$ cat src/rtl/game_pkg.sv
// Shared encodings and screen constants for the pipe-dodging game.
package game_pkg;

    typedef enum logic [1:0] {
        ST_IDLE = 2'd0,
        ST_PLAY = 2'd1,
        ST_OVER = 2'd2
    } state_t;

    localparam logic [11:0] Y_FLOOR_DEF = 12'd460;
    localparam logic [11:0] BIRD_W      = 12'd16;
    localparam logic [11:0] PIPE_W      = 12'd40;
    localparam logic [15:0] BCD_MAX     = 16'h9999;

endpackage

$ cat src/rtl/bcd_add_sat.sv
// 4-digit BCD plus 0..3 with saturation at 9999; purely combinational.
module bcd_add_sat
    import game_pkg::*;
(
    input  logic [15:0] a_i,
    input  logic [1:0]  inc_i,
    output logic [15:0] sum_o
);

    logic [15:0] sum_raw;
    logic [4:0]  carry;
    logic [4:0]  dig;

    always_comb begin
        sum_raw = '0;
        carry   = {3'b000, inc_i};
        dig     = '0;
        for (int i = 0; i < 4; i++) begin
            dig = {1'b0, a_i[4*i +: 4]} + carry;
            if (dig > 5'd9) begin
                sum_raw[4*i +: 4] = 4'(dig - 5'd10);
                carry             = 5'd1;
            end else begin
                sum_raw[4*i +: 4] = dig[3:0];
                carry             = 5'd0;
            end
        end
        // A carry out of the top digit means the true sum passed 9999.
        sum_o = (carry != 5'd0) ? BCD_MAX : sum_raw;
    end

endmodule

$ cat src/rtl/game_flow_ctrl.sv
// Game sequencer: IDLE/PLAY/OVER FSM, frame tick, button edge, pass scoring and best score.
// State/score/best update one clock after the qualifying cycle; restart/flap are same-cycle pulses.
module game_flow_ctrl
    import game_pkg::*;
#(
    parameter int unsigned TICK_DIV  = 1000000,
    parameter int unsigned OVER_HOLD = 60,
    parameter logic [11:0] Y_FLOOR   = Y_FLOOR_DEF
) (
    input  logic        clk,
    input  logic        rst,
    input  logic        btn_start,
    input  logic        hit,
    input  logic [11:0] bpos_x,
    input  logic [11:0] bpos_y,
    input  logic [11:0] pippos_x1,
    input  logic [11:0] pippos_x2,
    input  logic [11:0] pippos_x3,
    output logic [1:0]  state,
    output logic        run_en,
    output logic        frame_tick,
    output logic        restart,
    output logic        flap,
    output logic        game_over,
    output logic [15:0] score,
    output logic [15:0] best
);

    localparam int unsigned CW = (TICK_DIV > 1) ? $clog2(TICK_DIV) : 1;
    localparam int unsigned HW = (OVER_HOLD > 0) ? $clog2(OVER_HOLD + 1) : 1;
    localparam logic [CW-1:0] TICK_LAST = CW'(TICK_DIV - 1);
    localparam logic [HW-1:0] HOLD_MAX  = HW'(OVER_HOLD);

    state_t            state_q, state_d;
    logic [CW-1:0]     tick_cnt_q, tick_cnt_d;
    logic [HW-1:0]     hold_q, hold_d;
    logic [15:0]       score_q, score_d;
    logic [15:0]       best_q, best_d;
    logic [2:0][11:0]  prev_x_q, prev_x_d;
    logic              btn_meta_q, btn_sync_q, btn_prev_q, btn_edge_q;

    logic [2:0][11:0]  pipe_x;
    logic [2:0]        pass;
    logic [1:0]        n_pass;
    logic [15:0]       score_inc;
    logic              collide;
    logic              btn_edge;

    assign pipe_x     = {pippos_x3, pippos_x2, pippos_x1};
    assign frame_tick = (tick_cnt_q == TICK_LAST);
    assign tick_cnt_d = frame_tick ? '0 : tick_cnt_q + CW'(1);
    assign btn_edge   = btn_edge_q;
    assign collide    = hit || (bpos_y >= Y_FLOOR);

    // A pipe counts once, on the tick its x moves from right of the bird to at/left of it.
    always_comb begin
        for (int i = 0; i < 3; i++) begin
            pass[i] = (prev_x_q[i] > bpos_x) && (pipe_x[i] <= bpos_x);
        end
        n_pass = {1'b0, pass[0]} + {1'b0, pass[1]} + {1'b0, pass[2]};
    end

    bcd_add_sat u_score_add (
        .a_i   (score_q),
        .inc_i (n_pass),
        .sum_o (score_inc)
    );

    always_comb begin
        state_d  = state_q;
        score_d  = score_q;
        best_d   = best_q;
        prev_x_d = prev_x_q;
        hold_d   = hold_q;
        restart  = 1'b0;
        flap     = 1'b0;
        case (state_q)
            ST_IDLE: begin
                if (btn_edge) begin
                    restart  = 1'b1;
                    score_d  = '0;
                    prev_x_d = pipe_x;
                    state_d  = ST_PLAY;
                end
            end
            ST_PLAY: begin
                flap = btn_edge;
                if (frame_tick) begin
                    prev_x_d = pipe_x;
                    if (collide) begin
                        state_d = ST_OVER;
                        hold_d  = '0;
                        if (score_q > best_q) begin
                            best_d = score_q;
                        end
                    end else begin
                        score_d = score_inc;
                    end
                end
            end
            ST_OVER: begin
                if (frame_tick && (hold_q < HOLD_MAX)) begin
                    hold_d = hold_q + HW'(1);
                end
                if ((hold_q == HOLD_MAX) && btn_edge) begin
                    restart  = 1'b1;
                    score_d  = '0;
                    prev_x_d = pipe_x;
                    state_d  = ST_PLAY;
                end
            end
            default: state_d = ST_IDLE;
        endcase
    end

    always_ff @(posedge clk or posedge rst) begin
        if (rst) begin
            state_q    <= ST_IDLE;
            tick_cnt_q <= '0;
            hold_q     <= '0;
            score_q    <= '0;
            best_q     <= '0;
            prev_x_q   <= '0;
            btn_meta_q <= 1'b0;
            btn_sync_q <= 1'b0;
            btn_prev_q <= 1'b0;
            btn_edge_q <= 1'b0;
        end else begin
            state_q    <= state_d;
            tick_cnt_q <= tick_cnt_d;
            hold_q     <= hold_d;
            score_q    <= score_d;
            best_q     <= best_d;
            prev_x_q   <= prev_x_d;
            btn_meta_q <= btn_start;
            btn_sync_q <= btn_meta_q;
            btn_prev_q <= btn_sync_q;
            btn_edge_q <= btn_sync_q & ~btn_prev_q;
        end
    end

    assign state     = state_q;
    assign run_en    = (state_q == ST_PLAY);
    assign game_over = (state_q == ST_OVER);
    assign score     = score_q;
    assign best      = best_q;

endmodule

$ cat config.mk
export PLATFORM = asap7
export DESIGN_NAME = game_flow_ctrl
export DESIGN_NICKNAME = d
export VERILOG_FILES = /design/src/rtl/game_pkg.sv /design/src/rtl/bcd_add_sat.sv /design/src/rtl/game_flow_ctrl.sv
export SDC_FILE = /design/constraint.sdc
export NUM_CORES = 1
export LEC_CHECK = 0
export BUFFER_PORTS_ARGS = -buffer_cell BUFx3_ASAP7_75t_R
export CAP_MARGIN = 25
export CORE_MARGIN = 0.5
export CORE_UTILIZATION = 45
export CORNER = WC
export CTS_BUF_LIST = BUFx16f_ASAP7_75t_R
export CTS_CLUSTER_DIAMETER = 10
export DETAILED_ROUTE_END_ITERATION = 16
export GPL_ROUTABILITY_DRIVEN = 0
export GPL_TIMING_DRIVEN = 0
export MAX_ROUTING_LAYER = M5
export PLACE_DENSITY = 0.66
export SLEW_MARGIN = 20
export SYNTH_ARGS = -nofsm -noshare
export SYNTH_HDL_FRONTEND = slang
export SYNTH_HIERARCHICAL = 1
export SYNTH_MINIMUM_KEEP_SIZE = 0
export SYNTH_SLANG_ARGS = --single-unit
$ cat constraint.sdc
# times in ps, capacitances in fF
create_clock -name clk -period 1140 [get_ports clk]
set_clock_uncertainty 5 [all_clocks]
set_input_delay 0 -clock clk [delete_from_list [all_inputs] [get_ports clk]]
set_output_delay 0 -clock clk [all_outputs]
set_load 0.5 [all_outputs]
[Word level (Yosys, flattened, before mapping)]
Index checks and enable logic that the tools add are counted.
Cells by class
  $add $sub $neg: 12
  $lt $le $gt $ge: 13
  equal/unequal tests: 10
  mux-type cells: 32
  bitwise gates (word level): 2
  reductions and logical operators: 15
Operator list (count)
  $mux 36: 3
  $pmux 36 s3: 1
  $mux 16: 5
  $pmux 16 s3: 1
  $gt 12x12->1: 3
  $le 12x12->1: 3
  $add 20x1->20 const B: 1
  $eq 20x20->1 const B: 1
  $gt 5x4->1 const B: 4
  $mux 20: 1
  $mux 6: 3
  $gt 16x16->1: 1
  $mux 4: 4
  $reduce_and 4->1: 4
  $sub 4x4->4 const B: 4
  $add 4x1->5: 3
  $ge 12x9->1 const B: 1
  $pmux 6 s2: 1
  $mux 2: 4
  $ne 2x1->1 const B: 4
  $mux 1: 7
  $add 6x1->6 const B: 1
  $eq 6x6->1 const B: 1
  $lt 6x6->1 const B: 1
  17 further kinds: 22
Storage, ports and cells
  flip-flop bits (word level): 100
  output and inout bits: 39

[Logic depth before layout (Yosys ltp)]
Gate-level depths: netlist of the first run.
  depth in word-level cells: 21
  depth in mapped cells: 22
  mapped depth without buffers: 19

[Modules after synthesis]
Netlist of the first run, hierarchy kept.
By module, submodules not included
  game_flow_ctrl: times used 1, cells each 683, area each 97.030 um^2, sequential area each 37.908 um^2
  bcd_add_sat: times used 1, cells each 89, area each 9.156 um^2, sequential area each 0.000 um^2

[Worst setup path after synthesis of the first run]
OpenSTA, ideal clock, no wires.
  kind: flip-flop to flip-flop
  start point: register prev_x_q[7] (netlist name)
  end point: register score_q[9] (netlist: score[9])
  setup time: 12.1 ps
  arrival time: 1041.2 ps
  path slack: 81.7 ps
  stages on the path, launching flop included: 22
  buffers on the path: 2
  cells stage by stage: DFFASRHQNx1 > XNOR2x2 > OR3x1 > OA211x2 > OR3x1 > OA211x2 > INVx1 > AND3x1 > FAx1 > INVx1 > AND2x2 > FAx1 > INVx2 > OA211x2 > AO211x2 > AOI221x1 > OA21x2 > BUFx6f > OA211x2 > BUFx6f > AND3x1 > AO21x1
Between the ends
  cells in the longest elaborated chain, start to end: 21
Ends and longest elaborated chain
  start, declared: RTL line game_flow_ctrl.sv:39  | logic [2:0][11:0] prev_x_q, prev_x_d;
  start signal, assigned: RTL line game_flow_ctrl.sv:134  | prev_x_q <= prev_x_d;
  $gt 12x12->1 *: RTL line game_flow_ctrl.sv:58  | pass[i] = (prev_x_q[i] > bpos_x) && (pipe_x[i] <= bpos_x);
  $logic_and 1x1->1 *: RTL line game_flow_ctrl.sv:58
  $add 1x1->2 *: RTL line game_flow_ctrl.sv:60  | n_pass = {1'b0, pass[0]} + {1'b0, pass[1]} + {1'b0, pass[2]};
  $add 2x1->2 *: RTL line game_flow_ctrl.sv:60
  net n_pass[0]: RTL line game_flow_ctrl.sv:44  | logic [1:0] n_pass;
  $add 4x2->5 *: RTL line bcd_add_sat.sv:19  | dig = {1'b0, a_i[4*i +: 4]} + carry;
  $gt 5x4->1 *: RTL line bcd_add_sat.sv:20  | if (dig > 5'd9) begin
  $mux 1 *: RTL line bcd_add_sat.sv:20
  [... 7 more ...]
  $gt 5x4->1: RTL line bcd_add_sat.sv:20
  $mux 1: RTL line bcd_add_sat.sv:20
  $reduce_bool 5->1: RTL line bcd_add_sat.sv:29  | sum_o = (carry != 5'd0) ? BCD_MAX : sum_raw;
  $mux 16 *: RTL line bcd_add_sat.sv:29
  net score_inc[9]: RTL line game_flow_ctrl.sv:45  | logic [15:0] score_inc;
  $mux 16 *: RTL line game_flow_ctrl.sv:90  | if (collide) begin
  $mux 16 *: RTL line game_flow_ctrl.sv:88  | if (frame_tick) begin
  $pmux 16 s3 *: RTL line game_flow_ctrl.sv:77  | case (state_q)
  end signal, assigned: RTL line game_flow_ctrl.sv:132  | score_q <= score_d;
  end, declared: RTL line game_flow_ctrl.sv:37  | logic [15:0] score_q, score_d;
Mark *: on every way through the listed nets, which the timed path passes. The rest lies on a longest branch. The select of a mux whose other input is x is not followed.
A chain may end at the register's enable or synchronous reset.

[Worst setup path in the final report of the first run]
  start point: register prev_x_q[7] (netlist name)
  end point: register score_q[5] (netlist: score[5])
Between the ends
  cells in the longest elaborated chain, start to end: 21
Ends and longest elaborated chain (RTL line)
  $gt 12x12->1 *: game_flow_ctrl.sv:58
  $logic_and 1x1->1 *: game_flow_ctrl.sv:58
  $add 1x1->2 *: game_flow_ctrl.sv:60
  $add 2x1->2 *: game_flow_ctrl.sv:60
  net n_pass[0]: game_flow_ctrl.sv:44
  $add 4x2->5 *: bcd_add_sat.sv:19
  $gt 5x4->1 *: bcd_add_sat.sv:20
  $mux 1 *: bcd_add_sat.sv:20
  [... 7 more ...]
  $gt 5x4->1: bcd_add_sat.sv:20
  $mux 1: bcd_add_sat.sv:20
  $reduce_bool 5->1: bcd_add_sat.sv:29
  $mux 16 *: bcd_add_sat.sv:29
  net score_inc[5]: game_flow_ctrl.sv:45
  $mux 16 *: game_flow_ctrl.sv:90
  $mux 16 *: game_flow_ctrl.sv:88
  $pmux 16 s3 *: game_flow_ctrl.sv:77
Marks and branches as above.

==> impl_metrics.env, run 1 <==
export IMPL_cp_max_fo=7
export IMPL_fp_dieW_microns=16.4
export IMPL_period_minus_slack_ps=1094
export IMPL_grt_pass1_wl_microns=3450
export IMPL_area_growth_pct=24.3
export IMPL_worst_endpoint_arrival_ps=1143
export IMPL_htreeDepth=3
export IMPL_worst_setup_path_type="reg -> reg"
export IMPL_avgSynthCellArea_sq_um=0.138
export IMPL_rsz0062_at_grt="false"
export IMPL_cts_clk_slew_worst_paths_ps=18
export IMPL_cts_resized=0
export IMPL_finalMaxSlewViolations=0
export IMPL_reg2reg_from="prev_x_q[7]"
export IMPL_maxCapViolCount=0
export IMPL_reg2regPathDepth=22
export IMPL_syn_area_sq_um=106
export IMPL_drt_m2_wl_microns=838
export IMPL_cp_required_ps=1190
export IMPL_clock_fmax_mhz=914
export IMPL_p_leak_uw=1.58
export IMPL_synth_area_leaders="DFFASRHQNx1 (36%), XOR2x2 (6.5%), AO21x1 (6.4%)"
export IMPL_track_usage_pct=12.9
export IMPL_dp_worst_setup_slack_ps=4.73
export IMPL_die_area_sq_um=268
export IMPL_ys_seq_elements=100
export IMPL_ctsLongestPathBuffers=2
export IMPL_synth_top_cell_area_share_pct=35.7
export IMPL_power_density_mw_per_mm2=2010
export IMPL_grt_max_degree=31
export IMPL_dr_pass1_iters=4
export IMPL_cts_sinks=100
export IMPL_first_global_vias=7483
export IMPL_hold_path_class="in -> async"
export IMPL_status="completed"
export IMPL_crit_chain="XNOR2x2 > OR3x1 > OA211x2 > OR3x1 > OA211x2 > INVx1 > AND3x1 > FAx1 > INVx1 > AND2x2 > FAx1 > BUFx3 > INVx2 > OA211x2 > AO211x2 > AOI221x1 > OA21x2 > BUFx6f > OA211x2 > BUFx3 > AND3x1 > AO21x1"
export IMPL_postLayoutCoreUtil_pct=57.1
export IMPL_synthArstFlopShare_pct=100
export IMPL_placed_cells=1080
export IMPL_final_net_count=1124
export IMPL_synth_top_flop_cell="DFFASRHQNx1"
export IMPL_crit_start="prev_x_q[7]"
export IMPL_max_stage_delay_ps=102
export IMPL_dr_wl_m4_microns=131
export IMPL_viasPerCell=6.78
export IMPL_fin_crit_sh_pct=95.9
export IMPL_drive_gt1_share_pct=43.2
export IMPL_yosysSeqAreaShare_pct=35.7
export IMPL_tns_ps=0
export IMPL_hold_violations=0
export IMPL_cts_root_buf="BUFx16f"
export IMPL_crit_top_cell="OA211x2"
export IMPL_die_height_microns=16.4
export IMPL_crit_path_end="score[5]"
export IMPL_pin_count=103
export IMPL_port_buffers=94
export IMPL_ant_nets=0
export IMPL_rows=56
export IMPL_synth_warnings=33
export IMPL_dpl_hpwl_microns=1650
export IMPL_timing_rr_end="score[5]"
export IMPL_critPathLaunchType="flip-flop"
export IMPL_r2r_slack_ps=46
export IMPL_yosys_area_top_type="DFFASRHQNx1"
export IMPL_post_synth_top_count_cell="DFFASRHQNx1"
export IMPL_drc=0
export IMPL_m3_length_microns=1110
export IMPL_slowest_stage="FAx1"
export IMPL_cts_buffers=9
export IMPL_fin_ws_ps=46.5
export IMPL_start_util_pct=46.0
export IMPL_synthCells=772
export IMPL_finalSetupViolCount=0
export IMPL_coreArea_sq_um=231
export IMPL_cts_tree="built"
export IMPL_clkLatencyLatePin_ps=68
export IMPL_diodes=0
export IMPL_synth_cell_types=43
export IMPL_gr_total_overflow=0
export IMPL_drt_initial_drc_count=122
export IMPL_end_kind="flip-flop"
export IMPL_stdcell_count=1173
export IMPL_maxSlewHeadroom_pct=56.7
export IMPL_fin_hold_ws_ps=3.27
export IMPL_vias=7949
export IMPL_drt_wirelength_per_cell_microns=1.82
export IMPL_tightestPinTransition_ps=139
export IMPL_yosys_top_cells_count="DFFASRHQNx1 (100), INVx1 (86), AO21x1 (78), NOR2x1 (48), XOR2x2 (43)"
export IMPL_ir_worst_vdd_mv=1.07
export IMPL_routed_wl_microns=2130
==> placed cells by master (no fill, tap or decap), drive strengths merged <==
master / n
NAND2: 16
OAI21: 17
AO211: 4
AND3: 36
AO221: 9
NOR2: 48
MAJ: 24
OA22: 5
XOR2: 43
AOI21: 6
AND2: 35
AOI22: 7
OR5: 10
OR2: 23
AO22: 11
AO21: 79
INV: 93
AOI211: 4
OA211: 22
OA21: 30
TIEHI: 100
DFFASRHQN: 100
XNOR2: 40
AND4: 5
NOR3: 4
FA: 2
AOI221: 2
AND5: 6
OR4: 16
BUF: 218
OR3: 39
OAI22: 6
OA222: 1
==> metal layers <==
layer  GRT usage, %  up-vias  part of all wire, %
M1                -     3141                    -
M7                -        -                    0
M6                -        0                    0
M4             1.42       57                  6.1
M3             21.3      331                   52
M5             2.39        0                  2.3
M2             23.0     4420                   39
==> sequential cells by signal (all words and copies together) (netlist names) <==
name	count
prev_x_q	36
best	16
hold_q	6
score	16
btn_sync_q	1
state	2
tick_cnt_q	20
btn_meta_q	1
btn_edge	1
btn_prev_q	1
==> cell families (layout without fill, tap and decap cells) <==
| family | after synthesis | in the layout | share of synthesized area (%) |
|---|---|---|---|
| AND/OR/NAND/NOR | 238 | 238 | 20.8 |
| AO/OA/AOI/OAI | 203 | 203 | 21.5 |
| buffers and inverters | 121 | 311 | 6.07 |
| flip-flops | 100 | 100 | 35.7 |
| XOR/XNOR | 83 | 83 | 12.5 |
| adder cells (fa/ha/maj) | 26 | 26 | 3.35 |
| other | 1 | 100 | 0.0412 |
==> layout make-up <==
cell class / instances / area, sq um
well taps: 112 / 3.27
fillers: 1283 / 99.1
flip-flops and latches: 100 / 37.9
clock buffers: 9 / 2.89
repair buffers: 176 / 14.9
multi-input cells: 550 / 61.8
tie cells: 100 / 4.37
clock inverters: 5 / 0.379
inverters: 88 / 3.92
plain buffers: 33 / 2.57
==> worst min-delay path by stage <==
stage,start,to,slack [ps],cells after the start
after detailed placement,btn_start,btn_meta_q,-0.2,1
final,rst,prev_x_q[30],3,4
after CTS,btn_start,btn_meta_q,3,4
after global routing,rst,prev_x_q[30],3,4
after floorplan,btn_start,btn_meta_q,-24,0
after global placement,btn_start,btn_meta_q,-0.4,1
==> metrics by stage <==
| stage | total power [uW] | instance area (sq um) |
|---|---|---|
| 5_1_grt | 274 | 132 |
| 3_3_place_gp | 185 | 122 |
| 3_5_place_dp | 186 | 123 |
| 4_1_cts | 266 | 132 |
| 2_1_floorplan | 171 | 111 |
| 6_report | 266 | 132 |
==> report_power, final <==
group | switching, uW | internal [uW]
clock | 31.7 | 43.8
combinational | 36.4 | 59.5
sequential | 14.9 | 77.8
total | 82.9 | 181
==> worst max-delay path, delay by kind of cell (launching register included) <==
| family | cells | cell delay (ps) |
|---|---|---|
| adders and majority gates | 2 | 165 |
| and+or+nand+nor | 5 | 212 |
| DFF | 1 | 100 |
| xor gates and xnor gates | 1 | 64 |
| buffers and inverters | 6 | 156 |
| AOI/OAI and AO/OA | 8 | 376 |
==> timing repair <==
action | in CTS | in global routing
setup buffers | 2 | 0
setup endpoints to repair | 2 | 0
hold endpoints to repair | 62 | 0
hold buffers | 77 | 0
Note: power is estimated with default switching activity, not from simulation.
==> run 2: changes to the inputs <==
BUFFER_PORTS_ARGS = default   (was -buffer_cell BUFx3_ASAP7_75t_R)
CORE_UTILIZATION = 64   (was 45)
DONT_BUFFER_PORTS = 1   (was default)
PLACE_DENSITY = 0.82   (was 0.66)
==> run 2 against run 1 <==
Largest power group unchanged; die area fell by 28%; register-to-register slack about the same; maximum frequency about the same; final cell count fell by 6.1%; count of clock-buffer cells in the layout did not move; largest cell class unchanged; sequential cell count did not move; sequential power about the same; global-route usage rose by 5.7 points.
==> impl_metrics.env, run 2 (same netlist as run 1, synthesis figures left out) <==
export IMPL_fp_dieW_microns=13.9
export IMPL_drive_gt1_share_pct=40.2
export IMPL_clock_fmax_mhz=914
export IMPL_layout_commonest_cell="BUFx2"
export IMPL_worst_setup_path_type="reg -> reg"
export IMPL_cts_clk_slew_worst_paths_ps=18
export IMPL_drt_m2_wl_microns=708
export IMPL_cp_max_fo=7
export IMPL_dr_pass1_iters=4
export IMPL_rsz0062_at_grt="false"
export IMPL_port_buffers=0
export IMPL_drt_initial_drc_count=169
export IMPL_die_area_sq_um=193
export IMPL_htreeDepth=3
export IMPL_worst_endpoint_arrival_ps=1145
export IMPL_grt_pass1_wl_microns=3590
export IMPL_die_height_microns=13.9
export IMPL_multi_input_area_sq_um=61.8
export IMPL_end_kind="flip-flop"
export IMPL_pin_count=103
export IMPL_grt_max_degree=32
export IMPL_area_growth_pct=18.9
export IMPL_maxCapViolCount=0
export IMPL_diodes=0
export IMPL_crit_start="prev_x_q[7]"
export IMPL_ir_worst_vdd_mv=0.977
export IMPL_total_power_uw=275
export IMPL_p_leak_uw=1.42
export IMPL_fin_hold_ws_ps=5.09
export IMPL_layout_common_cells="BUFx2 (147), DFFASRHQNx1 (100), TIEHIx1 (100)"
export IMPL_dr_wl_m4_microns=240
export IMPL_dpl_hpwl_microns=1590
export IMPL_largest_reg_flops=36
export IMPL_power_frac_seq_pct=33.8
export IMPL_first_global_vias=7759
export IMPL_max_stage_delay_ps=104
export IMPL_cts_buffers=9
export IMPL_hold_violations=0
export IMPL_register_area_sq_um=37.9
export IMPL_maxSlewHeadroom_pct=57.9
export IMPL_start_util_pct=65.4
export IMPL_fin_crit_sh_pct=95.9
export IMPL_drc=0
export IMPL_viasPerCell=7.46
export IMPL_crit_top_cell="OA211x2"
export IMPL_clkPwrFrac_pct=27.9
export IMPL_crit_chain="XNOR2x2 > OR3x1 > OA211x2 > OR3x1 > OA211x2 > INVx1 > AND3x1 > FAx1 > INVx1 > AND2x2 > FAx1 > BUFx3 > INVx2 > OA211x2 > AO211x2 > AOI221x1 > OA21x2 > BUFx6f > OA211x2 > BUFx6f > AND3x1 > AO21x1"
export IMPL_top_regs="prev_x_q (36), tick_cnt_q (20)"
export IMPL_finalMaxSlewViolations=0
export IMPL_track_usage_pct=18.5
export IMPL_cts_sinks=100
export IMPL_max_flop_register="prev_x_q"
export IMPL_finalSetupViolCount=0
export IMPL_p_int_uw=188
export IMPL_routed_wl_microns=2210
export IMPL_power_density_mw_per_mm2=2180
export IMPL_cp_top_family="compound AO/OA/AOI/OAI gates"
export IMPL_hold_start="bpos_y[11]"
export IMPL_m3_length_microns=1180
export IMPL_p_comb_share_pct=38.2
export IMPL_cts_root_buf="BUFx16f"
export IMPL_vias=8222
export IMPL_slowest_stage="FAx1"
export IMPL_rows=47
export IMPL_swShare_pct=31.3
export IMPL_stdcell_count=1102
export IMPL_p_sw_uw=86.3
export IMPL_cp_required_ps=1191
export IMPL_hold_path_class="in -> reg"
export IMPL_final_net_count=1069
export IMPL_tns_ps=0
export IMPL_drt_wirelength_per_cell_microns=2.01
export IMPL_crit_buf_inv=6
export IMPL_tightestPinTransition_ps=135
export IMPL_ctsLongestPathBuffers=2
export IMPL_coreArea_sq_um=162
export IMPL_cts_resized=0
export IMPL_placed_cells=968
export IMPL_period_minus_slack_ps=1094
export IMPL_n_fill_cell=732
export IMPL_gr_total_overflow=0
export IMPL_ant_nets=0
export IMPL_status="completed"
export IMPL_reg2reg_from="prev_x_q[7]"
export IMPL_clkLatencyLatePin_ps=69
export IMPL_critPathLaunchType="flip-flop"
export IMPL_cts_tree="built"
==> run 2: changes by cell type in the layout (fill, tap and decap cells not counted), sizes merged <==
cell	delta
BUF	-55
INV	+2
==> run 2: what timing repair did <==
item | CTS | global route
setup buffers | 2 | 0
hold buffers | 116 | 0
endpoints found under the setup margin | 2 | 0
endpoints found under the hold margin | 96 | 0
==> run 2: stage by stage <==
step | worst slack, ps | util (%) | area [sq um]
after floorplan | 81.7 | - | 111
after global placement | 24.2 | 69.7 | 113
after detailed placement | 3.30 | 70.4 | 114
after CTS | 46.5 | 77.8 | 126
after global routing | 10.5 | 77.8 | 126
final | 46.4 | 77.8 | 126
==> run 2: path summary, 6_finish.rpt <==
kind                                     end  slack, ps  cells after the start
worst max-delay path                score[9]         46                     22
worst min-delay path                state[0]          5                      4
worst max register to register      score[9]         46                     22
worst min register to register    btn_sync_q         63                      1
max in group asynchronous            best[0]        907                      8
min in group asynchronous       prev_x_q[30]         27                      5
==> run 2: area by class of cell <==
type	count	share of cell area, %
timing repair buffer	121	7.58
clock buffer	9	2.29
inverter	88	3.11
sequential	100	30.0
tie	100	3.46
buffer	33	2.03
multi-input combinational	550	48.9
tap	94	2.17
clock inverter	7	0.416
==> run 2: power groups by stage <==
stage                     Combinational, uW  Sequential, uW  Clock, uW
after detailed placement               85.7            93.9          0
after global placement                 83.7            93.7          0
after global routing                    110            94.1       79.9
final                                   105            93.2       76.9
after CTS                               103            93.0       77.0
after floorplan                        78.8            92.2          0
==> run 2: per-layer routing <==
metal | track usage [%] | up-vias | share of wire, %
M4 | 2.63 | 99 | 11
M2 | 30.8 | 4494 | 32
M5 | 4.41 | 0 | 3.9
M7 | - | - | 0
M1 | - | 3034 | -
M3 | 31.4 | 595 | 53
M6 | - | 0 | 0
==> run 2: worst reg2reg max path: cells and delay by family (launching register included) <==
family | cells | stage delay [ps]
AOI/OAI and AO/OA | 8 | 383
xor gates and xnor gates | 1 | 63
adders and majority gates | 2 | 168
buffers and inverters | 6 | 157
DFF | 1 | 99
and+or+nand+nor | 5 | 209
==> run 3: changes to the inputs <==
PLACE_DENSITY = 0.78   (was 0.82)
==> run 3 against run 2 <==
Setup slack worse by 1.4 ps; non-clock buffer count unchanged; final cell count unchanged; critical path depth unchanged; combinational power about the same; power up 1.5%; maximum frequency down 0.13%; critical endpoint is now score[5]; largest cell class unchanged.
==> impl_metrics.env, run 3 (same netlist as run 1, synthesis figures left out) <==
export IMPL_dr_pass1_iters=4
export IMPL_routed_wl_microns=2240
export IMPL_fin_crit_sh_pct=96.1
export IMPL_tightestPinTransition_ps=193
export IMPL_viasPerCell=7.34
export IMPL_coreArea_sq_um=162
export IMPL_rsz0062_at_grt="false"
export IMPL_critPathLaunchType="flip-flop"
export IMPL_start_util_pct=65.4
export IMPL_tns_ps=0
export IMPL_gr_total_overflow=0
export IMPL_reg2regPathDepth=22
export IMPL_stdcell_area_sq_um=127
export IMPL_drt_initial_drc_count=167
export IMPL_cts_root_buf="BUFx16f"
export IMPL_track_usage_pct=18.6
export IMPL_cp_required_ps=1192
export IMPL_rows=47
export IMPL_placed_cells=968
export IMPL_ir_worst_vdd_mv=1.03
export IMPL_area_growth_pct=19.8
export IMPL_layout_common_cells="BUFx2 (147), DFFASRHQNx1 (100), TIEHIx1 (100)"
export IMPL_largest_reg_flops=36
export IMPL_diodes=0
export IMPL_reg2reg_from="prev_x_q[7]"
export IMPL_power_density_mw_per_mm2=2200
export IMPL_globalRoutem2Util_pct=30.8
export IMPL_timing_rr_end="score[5]"
export IMPL_ant_nets=0
export IMPL_drt_wirelength_per_cell_microns=2.03
export IMPL_ctsLongestPathBuffers=2
export IMPL_top_regs="prev_x_q (36), tick_cnt_q (20)"
export IMPL_cts_clk_slew_worst_paths_ps=19
export IMPL_cts_resized=0
export IMPL_worst_setup_path_type="reg -> reg"
export IMPL_placed_cell_area_sq_um=114
export IMPL_hold_violations=0
export IMPL_period_minus_slack_ps=1095
export IMPL_maxCapViolCount=0
export IMPL_drc=0
export IMPL_final_net_count=1069
export IMPL_first_global_vias=7630
export IMPL_layout_commonest_cell="BUFx2"
export IMPL_end_kind="flip-flop"
export IMPL_grt_pass1_wl_microns=3560
export IMPL_cp_max_fo=7
export IMPL_clkLatencyLatePin_ps=70
export IMPL_dpl_hpwl_microns=1620
export IMPL_clock_fmax_mhz=913
export IMPL_p_leak_uw=1.42
export IMPL_crit_path_end="score[5]"
export IMPL_cts_buffers=9
export IMPL_die_height_microns=13.9
export IMPL_total_power_uw=280
export IMPL_hold_path_class="in -> reg"
export IMPL_die_area_sq_um=193
export IMPL_fp_dieW_microns=13.9
export IMPL_port_buffers=0
export IMPL_vias=8089
export IMPL_drive_gt1_share_pct=40.1
export IMPL_htreeDepth=3
export IMPL_maxSlewHeadroom_pct=39.6
export IMPL_cts_sinks=100
export IMPL_stdcell_count=1102
export IMPL_grt_m4_usage_pct=3.04
export IMPL_worst_endpoint_arrival_ps=1147
export IMPL_crit_start="prev_x_q[7]"
export IMPL_finalSetupViolCount=0
export IMPL_cts_tree="built"
export IMPL_status="completed"
export IMPL_max_flop_register="prev_x_q"
export IMPL_r2r_slack_ps=45
export IMPL_finalMaxSlewViolations=0
export IMPL_grt_max_degree=31
export IMPL_fin_hold_ws_ps=2.60
export IMPL_pin_count=103
export IMPL_grt_busiest_layer="M3"
export IMPL_grtUsagem3_pct=31.4
==> run 3: changes by cell type in the layout (fill, tap and decap cells not counted) <==
cell          previous run  this run
BUFx12f                  0         2
BUFx16f                 12        10
CKINVDCx5p33             0         4
INVx1                   85        86
INVx2                    5         2
INVx3                    2         0
INVx5                    0         1
INVx6                    1         0
==> run 3: how the worst min path moves through the flow <==
stage / cells past startpoint / to / startpoint
final: 4 / state[0] / bpos_y[11]
after global routing: 4 / btn_meta_q / btn_start
after CTS: 4 / state[0] / bpos_y[11]
after detailed placement: 0 / btn_meta_q / btn_start
after global placement: 0 / btn_meta_q / btn_start
after floorplan: 0 / btn_meta_q / btn_start
==> run 3: power by group <==
group          internal (uW)  switching, uW
logic                   65.5           39.0
registers               77.8           15.3
clock network           45.4           35.2
==> run 3: repair_timing <==
action | CTS | global route
hold endpoints to repair | 87 | 0
endpoints found under the setup margin | 2 | 0
hold buffers | 116 | 0
setup buffers | 2 | 0
==> run 3: area by class of cell <==
type	count	area, sq um
well taps	94	2.74
fillers	763	35.2
flip-flops and latches	100	37.9
plain buffers	33	2.57
clock buffers	9	2.89
repair buffers	121	9.46
multi-input cells	550	61.8
clock inverters	7	1.52
tie cells	100	4.37
inverters	88	3.92
==> run 3: metrics by stage <==
stage	worst slack [ps]	utilization, %
after floorplan	81.7	-
after global placement	19.9	69.7
after detailed placement	7.91	70.3
after CTS	44.6	78.3
after global routing	1.28	78.3
final	44.9	78.3
==> run 3: routing by layer <==
layer / routed length, microns / part of all wire, %
M3: 1200 / 53
M6: 0 / 0
M5: 88 / 3.9
M7: 0 / 0
M2: 732 / 33
M4: 222 / 9.9
==> run 3: worst max-delay path, cell delays in order (launching register included) <==
cell and delay (ps):
DFFASRHQNx1 100, XNOR2x2 63, OR3x1 50, OA211x2 50
OR3x1 47, OA211x2 55, INVx1 15, AND3x1 47
FAx1 64, INVx1 30, AND2x2 44, FAx1 105
BUFx3 40, INVx2 14, OA211x2 49, AO211x2 45
AOI221x1 36, OA21x2 51, BUFx6f 32, OA211x2 56
BUFx3 28, AND3x1 21, AO21x1 33
